==> src/rtl/ov7670_config_sequencer_if.sv <==
// Bus between the OV7670 config sequencer and its register-init ROM plus SCCB master.
// The sequencer side is the master modport; the ROM/SCCB side is the slave modport.
interface ov7670_config_sequencer_if #(
    parameter int ROM_ADDR_W = 8
);
    logic [ROM_ADDR_W-1:0] rom_addr;
    logic [15:0]           rom_data;
    logic                  sccb_start;
    logic [7:0]            sccb_reg_addr;
    logic [7:0]            sccb_reg_data;
    logic                  sccb_ready;

    modport master (
        output rom_addr,
        output sccb_start,
        output sccb_reg_addr,
        output sccb_reg_data,
        input  rom_data,
        input  sccb_ready
    );

    modport slave (
        input  rom_addr,
        input  sccb_start,
        input  sccb_reg_addr,
        input  sccb_reg_data,
        output rom_data,
        output sccb_ready
    );
endinterface

==> src/rtl/ov7670_config_sequencer.sv <==
// Walks the OV7670 register-init ROM and issues one SCCB write per entry.
// 16'hFFF0 inserts a settle delay; 16'hFFFF or the last ROM address ends the sequence.
module ov7670_config_sequencer #(
    parameter int CLK_FREQ_HZ = 100_000_000,
    parameter int DELAY_MS    = 10,
    parameter int ROM_ADDR_W  = 8
) (
    input  logic                             clk,
    input  logic                             reset,
    input  logic                             start,
    ov7670_config_sequencer_if.master        cfg,
    output logic                             busy,
    output logic                             done
);

    localparam int DELAY_CYCLES = CLK_FREQ_HZ / 1000 * DELAY_MS;
    localparam int CNT_W        = (DELAY_CYCLES > 1) ? $clog2(DELAY_CYCLES) : 1;

    localparam logic [CNT_W-1:0]      CNT_LOAD  = CNT_W'(DELAY_CYCLES - 1);
    localparam logic [CNT_W-1:0]      CNT_ZERO  = {CNT_W{1'b0}};
    localparam logic [CNT_W-1:0]      CNT_ONE   = CNT_W'(1);
    localparam logic [ROM_ADDR_W-1:0] ADDR_ZERO = {ROM_ADDR_W{1'b0}};
    localparam logic [ROM_ADDR_W-1:0] ADDR_ONE  = ROM_ADDR_W'(1);
    localparam logic [ROM_ADDR_W-1:0] ADDR_LAST = {ROM_ADDR_W{1'b1}};
    localparam logic [15:0]           ENTRY_END   = 16'hFFFF;
    localparam logic [15:0]           ENTRY_DELAY = 16'hFFF0;

    typedef enum logic [3:0] {
        S_IDLE      = 4'd0,
        S_FETCH     = 4'd1,
        S_WAIT_ROM  = 4'd2,
        S_DECODE    = 4'd3,
        S_SEND      = 4'd4,
        S_WAIT_BUSY = 4'd5,
        S_WAIT_DONE = 4'd6,
        S_DELAY     = 4'd7,
        S_DONE      = 4'd8
    } state_e;

    state_e                state_q,      state_d;
    logic [ROM_ADDR_W-1:0] rom_addr_q,   rom_addr_d;
    logic [7:0]            reg_addr_q,   reg_addr_d;
    logic [7:0]            reg_data_q,   reg_data_d;
    logic                  sccb_start_q, sccb_start_d;
    logic                  busy_q,       busy_d;
    logic                  done_q,       done_d;
    logic [CNT_W-1:0]      cnt_q,        cnt_d;

    state_e                adv_state_s;
    logic [ROM_ADDR_W-1:0] adv_addr_s;

    // Advance to the next ROM entry, stopping at the last address instead of wrapping.
    always_comb begin
        adv_state_s = S_FETCH;
        adv_addr_s  = rom_addr_q + ADDR_ONE;
        if (rom_addr_q == ADDR_LAST) begin
            adv_state_s = S_DONE;
            adv_addr_s  = rom_addr_q;
        end else begin
            adv_state_s = S_FETCH;
        end
    end

    // Next-state and output decode for the sequencer FSM.
    always_comb begin
        state_d      = state_q;
        rom_addr_d   = rom_addr_q;
        reg_addr_d   = reg_addr_q;
        reg_data_d   = reg_data_q;
        cnt_d        = cnt_q;
        sccb_start_d = 1'b0;

        case (state_q)
            S_IDLE, S_DONE: begin
                if (start) begin
                    rom_addr_d = ADDR_ZERO;
                    state_d    = S_FETCH;
                end else begin
                    state_d    = state_q;
                end
            end
            S_FETCH:    state_d = S_WAIT_ROM;
            S_WAIT_ROM: state_d = S_DECODE;
            S_DECODE: begin
                if (cfg.rom_data == ENTRY_END) begin
                    state_d = S_DONE;
                end else if (cfg.rom_data == ENTRY_DELAY) begin
                    cnt_d   = CNT_LOAD;
                    state_d = S_DELAY;
                end else begin
                    reg_addr_d = cfg.rom_data[15:8];
                    reg_data_d = cfg.rom_data[7:0];
                    state_d    = S_SEND;
                end
            end
            S_SEND: begin
                // The master only accepts a start while it reports idle.
                if (cfg.sccb_ready) begin
                    sccb_start_d = 1'b1;
                    state_d      = S_WAIT_BUSY;
                end else begin
                    state_d      = S_SEND;
                end
            end
            S_WAIT_BUSY: begin
                if (!cfg.sccb_ready) begin
                    state_d = S_WAIT_DONE;
                end else begin
                    state_d = S_WAIT_BUSY;
                end
            end
            S_WAIT_DONE: begin
                if (cfg.sccb_ready) begin
                    state_d    = adv_state_s;
                    rom_addr_d = adv_addr_s;
                end else begin
                    state_d    = S_WAIT_DONE;
                end
            end
            S_DELAY: begin
                if (cnt_q == CNT_ZERO) begin
                    state_d    = adv_state_s;
                    rom_addr_d = adv_addr_s;
                end else begin
                    cnt_d      = cnt_q - CNT_ONE;
                end
            end
            default: state_d = S_IDLE;
        endcase

        busy_d = (state_d != S_IDLE) && (state_d != S_DONE);
        done_d = (state_d == S_DONE);
    end

    // State and registered-output update with synchronous reset.
    always_ff @(posedge clk) begin
        if (reset) begin
            state_q      <= S_IDLE;
            rom_addr_q   <= ADDR_ZERO;
            reg_addr_q   <= 8'h00;
            reg_data_q   <= 8'h00;
            sccb_start_q <= 1'b0;
            busy_q       <= 1'b0;
            done_q       <= 1'b0;
            cnt_q        <= CNT_ZERO;
        end else begin
            state_q      <= state_d;
            rom_addr_q   <= rom_addr_d;
            reg_addr_q   <= reg_addr_d;
            reg_data_q   <= reg_data_d;
            sccb_start_q <= sccb_start_d;
            busy_q       <= busy_d;
            done_q       <= done_d;
            cnt_q        <= cnt_d;
        end
    end

    assign cfg.rom_addr      = rom_addr_q;
    assign cfg.sccb_start    = sccb_start_q;
    assign cfg.sccb_reg_addr = reg_addr_q;
    assign cfg.sccb_reg_data = reg_data_q;
    assign busy              = busy_q;
    assign done              = done_q;

endmodule

==> src/flat_wrapper.sv <==
// flat-port wrapper written by rule: the top's interface ports become plain ports
module ov7670_config_sequencer_flat 
#(
    parameter int CLK_FREQ_HZ = 100_000_000,
    parameter int DELAY_MS    = 10,
    parameter int ROM_ADDR_W  = 8
)
  (clk, reset, start, busy, done, cfg_rom_addr, cfg_sccb_start, cfg_sccb_reg_addr, cfg_sccb_reg_data, cfg_rom_data, cfg_sccb_ready);
  ov7670_config_sequencer_if #(.ROM_ADDR_W(ROM_ADDR_W)) cfg_i ();
  input  logic clk;
  input  logic reset;
  input  logic start;
  output logic busy;
  output logic done;
  output wire logic [$bits(cfg_i.rom_addr)-1:0] cfg_rom_addr;
  output wire logic [$bits(cfg_i.sccb_start)-1:0] cfg_sccb_start;
  output wire logic [$bits(cfg_i.sccb_reg_addr)-1:0] cfg_sccb_reg_addr;
  output wire logic [$bits(cfg_i.sccb_reg_data)-1:0] cfg_sccb_reg_data;
  input wire logic [$bits(cfg_i.rom_data)-1:0] cfg_rom_data;
  input wire logic [$bits(cfg_i.sccb_ready)-1:0] cfg_sccb_ready;
  assign cfg_rom_addr = cfg_i.rom_addr;
  assign cfg_sccb_start = cfg_i.sccb_start;
  assign cfg_sccb_reg_addr = cfg_i.sccb_reg_addr;
  assign cfg_sccb_reg_data = cfg_i.sccb_reg_data;
  assign cfg_i.rom_data = cfg_rom_data;
  assign cfg_i.sccb_ready = cfg_sccb_ready;
  ov7670_config_sequencer #(.CLK_FREQ_HZ(CLK_FREQ_HZ), .DELAY_MS(DELAY_MS), .ROM_ADDR_W(ROM_ADDR_W)) u_core (.clk(clk), .reset(reset), .start(start), .cfg(cfg_i), .busy(busy), .done(done));
endmodule
==> config.mk <==
export PLATFORM = asap7
export DESIGN_NAME = ov7670_config_sequencer_flat
export DESIGN_NICKNAME = d
export VERILOG_FILES = /design/src/rtl/ov7670_config_sequencer_if.sv /design/src/rtl/ov7670_config_sequencer.sv /design/src/flat_wrapper.sv
export SDC_FILE = /design/constraint.sdc
export NUM_CORES = 1
export LEC_CHECK = 0
export BUFFER_PORTS_ARGS = -buffer_cell BUFx2_ASAP7_75t_R
export CELL_PAD_IN_SITES_DETAIL_PLACEMENT = 1
export CELL_PAD_IN_SITES_GLOBAL_PLACEMENT = 1
export CORE_MARGIN = 1.2
export CORE_UTILIZATION = 26
export CORNER = BC
export CTS_BUF_LIST = BUFx4_ASAP7_75t_R
export DETAILED_ROUTE_END_ITERATION = 8
export GPL_TIMING_DRIVEN = 0
export PLACE_DENSITY = 0.54
export SLEW_MARGIN = 20
export SYNTH_ARGS = -nofsm -noshare
export SYNTH_HDL_FRONTEND = slang
export SYNTH_SLANG_ARGS = --single-unit
==> constraint.sdc <==
# times in ps, capacitances in fF
create_clock -name clk -period 280 [get_ports clk]
set_clock_uncertainty 10 [all_clocks]
set_input_delay 14 -clock clk [delete_from_list [all_inputs] [get_ports clk]]
set_output_delay 14 -clock clk [all_outputs]
set_load 2 [all_outputs]
Word level (Yosys, flattened, before mapping)
Index checks and enable logic that the tools add are counted.
{"block": "totals", "reg_bits": 51, "input_bits": 20, "out_inout_bits": 27, "wordCells": 62}
{"block": "classes", "addsub": 2, "eq_ne": 19, "muxes": 19, "bitwise": 3, "reduce_logical": 11}
{"operator": "$mux W20", "count": 3}
{"operator": "$pmux W20 S2", "count": 1}
{"operator": "$eq A16 B16 Y1 const B", "count": 2}
{"operator": "$mux W8", "count": 4}
{"operator": "$pmux W4 S8", "count": 1}
{"operator": "$pmux W8 S3", "count": 1}
{"operator": "$logic_not A20 Y1", "count": 1}
{"operator": "$mux W4", "count": 5}
{"operator": "$sub A20 B1 Y20 const B", "count": 1}
{"operator": "$eq A4 B3 Y1 const B", "count": 4}
{"operator": "$add A8 B1 Y8 const B", "count": 1}
{"operator": "$eq A4 B2 Y1 const B", "count": 2}
{"operator": "$eq A4 B4 Y1 const B", "count": 2}
{"operator": "$eq A8 B8 Y1 const B", "count": 1}
{"operator": "$ne A2 B2 Y1 const B", "count": 4}
{"operator": "$reduce_and A4 Y1", "count": 2}
{"operator": "$eq A4 B1 Y1 const B", "count": 1}
{"operator": "$logic_not A4 Y1", "count": 1}
{"operator": "$mux W2", "count": 2}
{"operator": "$ne A2 B1 Y1 const B", "count": 2}
{"operator": "$ne A4 B4 Y1 const B", "count": 1}
{"operator": "$reduce_bool A4 Y1", "count": 1}
{"operator": "$reduce_or A2 Y1", "count": 2}
{"operator": "$not A1 Y1", "count": 3}
{"operator": "5 further kinds", "count": 6}

Depth between registers and ports, before layout
{"block": "depth", "ltp_word": 6, "depth_mapped": 9, "mapped_depth_nobuf": 6}

Worst setup path after synthesis
Ideal clock, no wire load.
{"block": "synth_path", "path_type": "reg2reg", "from": "register u_core.done (netlist name)", "to": "register u_core.cnt_q[16]", "arrival_time_ps": 202.2, "t_required_ps": 254.9, "setup_slack_ps": 52.7, "path_stages_with_launch": 9, "synth_period_minus_slack_ps": 227.3, "cell_sequence": "DFFHQNx1 > INVx2 > OR4x1 > AO21x1 > BUFx6f > NAND2x2 > BUFx6f > OA211x2 > OA21x2"}
{"item": "end signal: assignment", "line": "ov7670_config_sequencer.sv:154", "text": "cnt_q <= cnt_d;"}
{"item": "end: declaration", "line": "ov7670_config_sequencer.sv:47", "text": "logic [CNT_W-1:0] cnt_q, cnt_d;"}

Final worst setup path
{"block": "layout_path", "from": "register u_core.state_q[1]", "to": "register u_core.rom_addr_q[3] (netlist: u_core.cfg.rom_addr[3])"}
{"block": "layout_via", "elab_chain_len": 4, "word_cells_on_any_way": 11, "cone_classes": "eq/ne (6); mux (1); reduce/logical (4)"}
{"item": "start: declaration", "line": "ov7670_config_sequencer.sv:40", "text": "state_e state_q, state_d;"}
{"item": "start signal: assignment", "line": "ov7670_config_sequencer.sv:147", "text": "state_q <= state_d;"}
{"item": "$eq A4 B4 Y1 / $logic_not A4 Y1 (equally long branches)", "line": "ov7670_config_sequencer.sv:73", "text": "case (state_q)"}
{"item": "$reduce_or A2 Y1", "line": "ov7670_config_sequencer.sv:73"}
{"item": "$ne A2 B2 Y1 (no source line) / $reduce_bool A3 Y1 (equally long branches)"}
{"item": "$reduce_and A4 Y1 (no source line)"}
{"item": "end signal: assignment", "line": "ov7670_config_sequencer.sv:148", "text": "rom_addr_q <= rom_addr_d;"}
{"item": "end: declaration", "line": "ov7670_config_sequencer.sv:41", "text": "logic [ROM_ADDR_W-1:0] rom_addr_q, rom_addr_d;"}
Parallel ways exist; a longest one is shown, timed or not.
A chain may end at the register's enable or synchronous reset.

==> metrics.log <==
INFO  metric outcome = finished, final reports clean
INFO  metric cts.root.buffer_cell = BUFx4
INFO  metric clk_transition_reported_paths = ~22 ps
INFO  metric syn-num-nets = approximately 330
INFO  metric cp_data_arrival_time = ~280 ps
INFO  metric maximum_vdd_drop = ~2100 uV
INFO  metric synthSimpleGateAreaFrac = 0.230
INFO  metric synth_comb_area_leader = compound AO/OA/AOI/OAI gates
INFO  metric p_seq_frac = 0.545
INFO  metric initial_core_utilization = 0.268
INFO  metric ws_path_type = reg -> reg
INFO  metric cell_leakage_power = just over 30 nW
INFO  metric grt_start_max_net_pins = 15
INFO  metric worst_slew_margin_rel = 0.809
INFO  metric fp.coreArea = 144 sq um
INFO  metric number_of_port_buffers = 45
INFO  metric finalSetupTns = 0 ps
INFO  metric final_layout_size_suffix_gt1_frac = 0.418
INFO  metric detail_route.first_pass.iterations = 2
INFO  metric ys_ff_latch = 50
INFO  metric synth.yosys.seq_area_share = 0.377
INFO  metric 1st_iter_drt_viols = 38
INFO  metric most-common-layout-cells = BUFx2, DFFHQNx1, INVx1
INFO  metric fin_crit_sh = 0.880
INFO  metric htreeDepth = 2
INFO  metric cts.repair.resized = 0
INFO  metric max_slew.worst_pin.slew = roughly 60 ps
INFO  metric setup_viol_count_final = 0
INFO  metric antenna_left = 0
INFO  metric max_freq = approximately 4100 MHz
INFO  metric timing.final.hold_violations = 0
INFO  metric clock_sinks = 50
INFO  metric yosys_warnings = 1
INFO  metric route.vias.total = ~3,200
INFO  metric least_setup_slack_across_all_paths_after_layout = about 34 ps
INFO  metric yosysUniqueCellTypes = 31
INFO  metric synthAdderAreaFrac = 0
INFO  metric grt_pass1_vias = 3,135
INFO  metric rsz0062_at_grt = no
INFO  metric synth_top_cells_by_area = DFFHQNx1, OA211x2, AO21x1
INFO  metric cts-buffers-inserted = 5
INFO  metric cts_tree = done
INFO  metric remaining_drc_errors = 0
INFO  metric area.growth.synth_to_final = 23.9%
INFO  metric comb_power_share = 0.192
INFO  metric fin_nets = between 400 and 500
INFO  metric globalRouteOverflowTotal = 0
INFO  metric sw_frac_of_total = 0.274
INFO  metric drt-total-wl = roughly 1000 um
INFO  metric chipWidth = between 10 and 15 um
INFO  metric dieHeight = 14.6 um
INFO  metric synth_top_area_frac = 0.377
INFO  metric final_period_minus_worst_setup_slack = approximately 250 ps
INFO  metric power_per_standard_cell_area = approximately 11,000 nW/um^2
INFO  metric global_route.usage.total = 0.0588
INFO  metric switching_power = about 0.00014 W
INFO  metric power.share.clock = 0.263
INFO  metric critPathMaxFanout = 10
INFO  metric num_io_pins = between 40 and 50
INFO  metric avgSynthCellArea = ~0.13 sq um
INFO  metric post_synthesis_instance_total = about 310
INFO  metric routed_via_density = around 6.5
INFO  metric detailedPlacementHpwl = 724 um
INFO  metric floorplan.die_area = ~210 sq um
INFO  metric internal_power = 0.000378 W
INFO  metric cp-end-kind = flop
INFO  metric crit_required = 314 ps
INFO  metric timing.final.max_slew_violations = 0
INFO  metric synth-compound-area-share = 0.281
INFO  metric worst_skew_pair.late_latency = about 45 ps
INFO  metric layout_commonest_cell = BUFx2
INFO  metric netlist_area = 38.7 sq um
INFO  metric grt_pass1_wl = around 1600 um
INFO  metric post-synth-top-area-cell = DFFHQNx1
INFO  metric floorplan.rows = 44
INFO  metric holdCritPathClass = in -> reg
INFO  metric setup.worst_path.start_class = flop
INFO  metric preCtsSetupSlack = roughly 35 ps
INFO  metric timing.max_cap.violations = 0
INFO  metric finalWeightedCongestion = 0.559
INFO  metric post_drt_wl_per_cell = 2.06 um
INFO  metric final.hold.worst_slack = between 2 and 3 ps
INFO  metric diodes = 0
INFO  metric flop_to_flop_setup_slack = 34 ps
INFO  metric synth_xor_xnor_area_share = 0.0207
INFO  metric cts-root-to-sink-buffers = 2
cell families (layout without fill, tap and decap cells):
group / Yosys count / count (layout)
AOI/OAI and AO/OA: 99 / 99
xor gates and xnor gates: 5 / 5
and+or+nand+nor: 89 / 89
buffers and inverters: 62 / 152
DFF: 50 / 50
per-layer routing:
metal	global-route usage	part of all wire	wire, um	vias up
M6	0	0	0	0
M1	-	-	-	1272
M3	0.113	0.46	460	124
M7	0	0	0	-
M4	0.0182	0.052	52	41
M2	0.135	0.45	443	1723
M5	0.0198	0.039	39	0
sequential cells by signal (all words and copies together), names as in the netlist:
signal                    count
u_core.busy                   1
u_core.cfg.rom_addr           8
u_core.cfg.sccb_reg_addr      8
u_core.cfg.sccb_reg_data      8
u_core.cfg.sccb_start         1
u_core.cnt_q                 20
u_core.done                   1
u_core.state_q                3
worst max-delay path, cell delays in order, from the launching register on:
cell and delay (ps):
DFFHQNx1 55, INVx1 25, AND3x1 21, BUFx2 23, AND3x1 29, OR3x1 17, BUFx6f 16, NOR2x1 17
AO32x1 28
path summary, 6_finish.rpt:
kind,start,to,cells after the start
max,u_core.state_q[1],u_core.cfg.rom_addr[3],8
min,reset,u_core.state_q[2],4
max reg2reg,u_core.state_q[1],u_core.cfg.rom_addr[3],8
min reg2reg,u_core.cnt_q[19],u_core.cnt_q[19],1
metrics by stage:
stage,instances,power (W),instance area [sq um],util
after global routing,483,0.000538,48.0,0.332
after global placement,438,0.000384,44.6,0.309
final,483,0.000521,48.0,0.332
after floorplan,305,0.000361,38.7,-
after detailed placement,438,0.000384,44.6,0.309
after CTS,483,0.000527,48.0,0.332
cell usage after synthesis:
cell,number
AO221x1,1
AO31x2,1
XOR2x2,4
BUFx2,14
OR2x2,2
BUFx6f,3
AO21x1,29
DFFHQNx1,50
AND5x1,3
AND2x2,7
XNOR2x2,1
AOI221x1,1
OAI21x1,5
AOI21x1,17
AND5x2,2
OR5x1,3
AND3x1,26
NAND2x2,1
INVx2,2
OR3x1,8
NAND2x1,7
OA211x2,24
AOI211x1,2
NAND3x1,3
OA21x2,12
INVx1,41
NOR2x1,9
BUFx3,2
OR4x1,4
AO32x1,7
AND4x1,14
power groups by stage:
| stage | Clock [W] | Sequential (W) | Combinational (W) |
|---|---|---|---|
| finish | 0.000137 | 0.000284 | 0.0000998 |
| detailed placement | 0 | 0.000295 | 0.0000890 |
| global placement | 0 | 0.000295 | 0.0000889 |
| floorplan | 0 | 0.000295 | 0.0000658 |
| global route | 0.000148 | 0.000285 | 0.000105 |
| CTS | 0.000142 | 0.000284 | 0.000100 |
area by class of cell:
class	instances	area [sq um]
well taps	88	2.57
plain buffers	19	1.63
fillers	873	96.4
clock inverters	2	0.131
multi-input cells	193	20.6
flip-flops and latches	50	14.6
inverters	43	1.91
repair buffers	83	6.05
clock buffers	5	0.510
timing repair:
| item | in CTS | in global routing |
|---|---|---|
| setup endpoints to repair | 0 | 0 |
| hold endpoints to repair | 25 | 0 |
| hold buffers | 38 | 0 |
| setup buffers | 0 | 0 |
No activity file was read; power rests on OpenSTA's default activity.
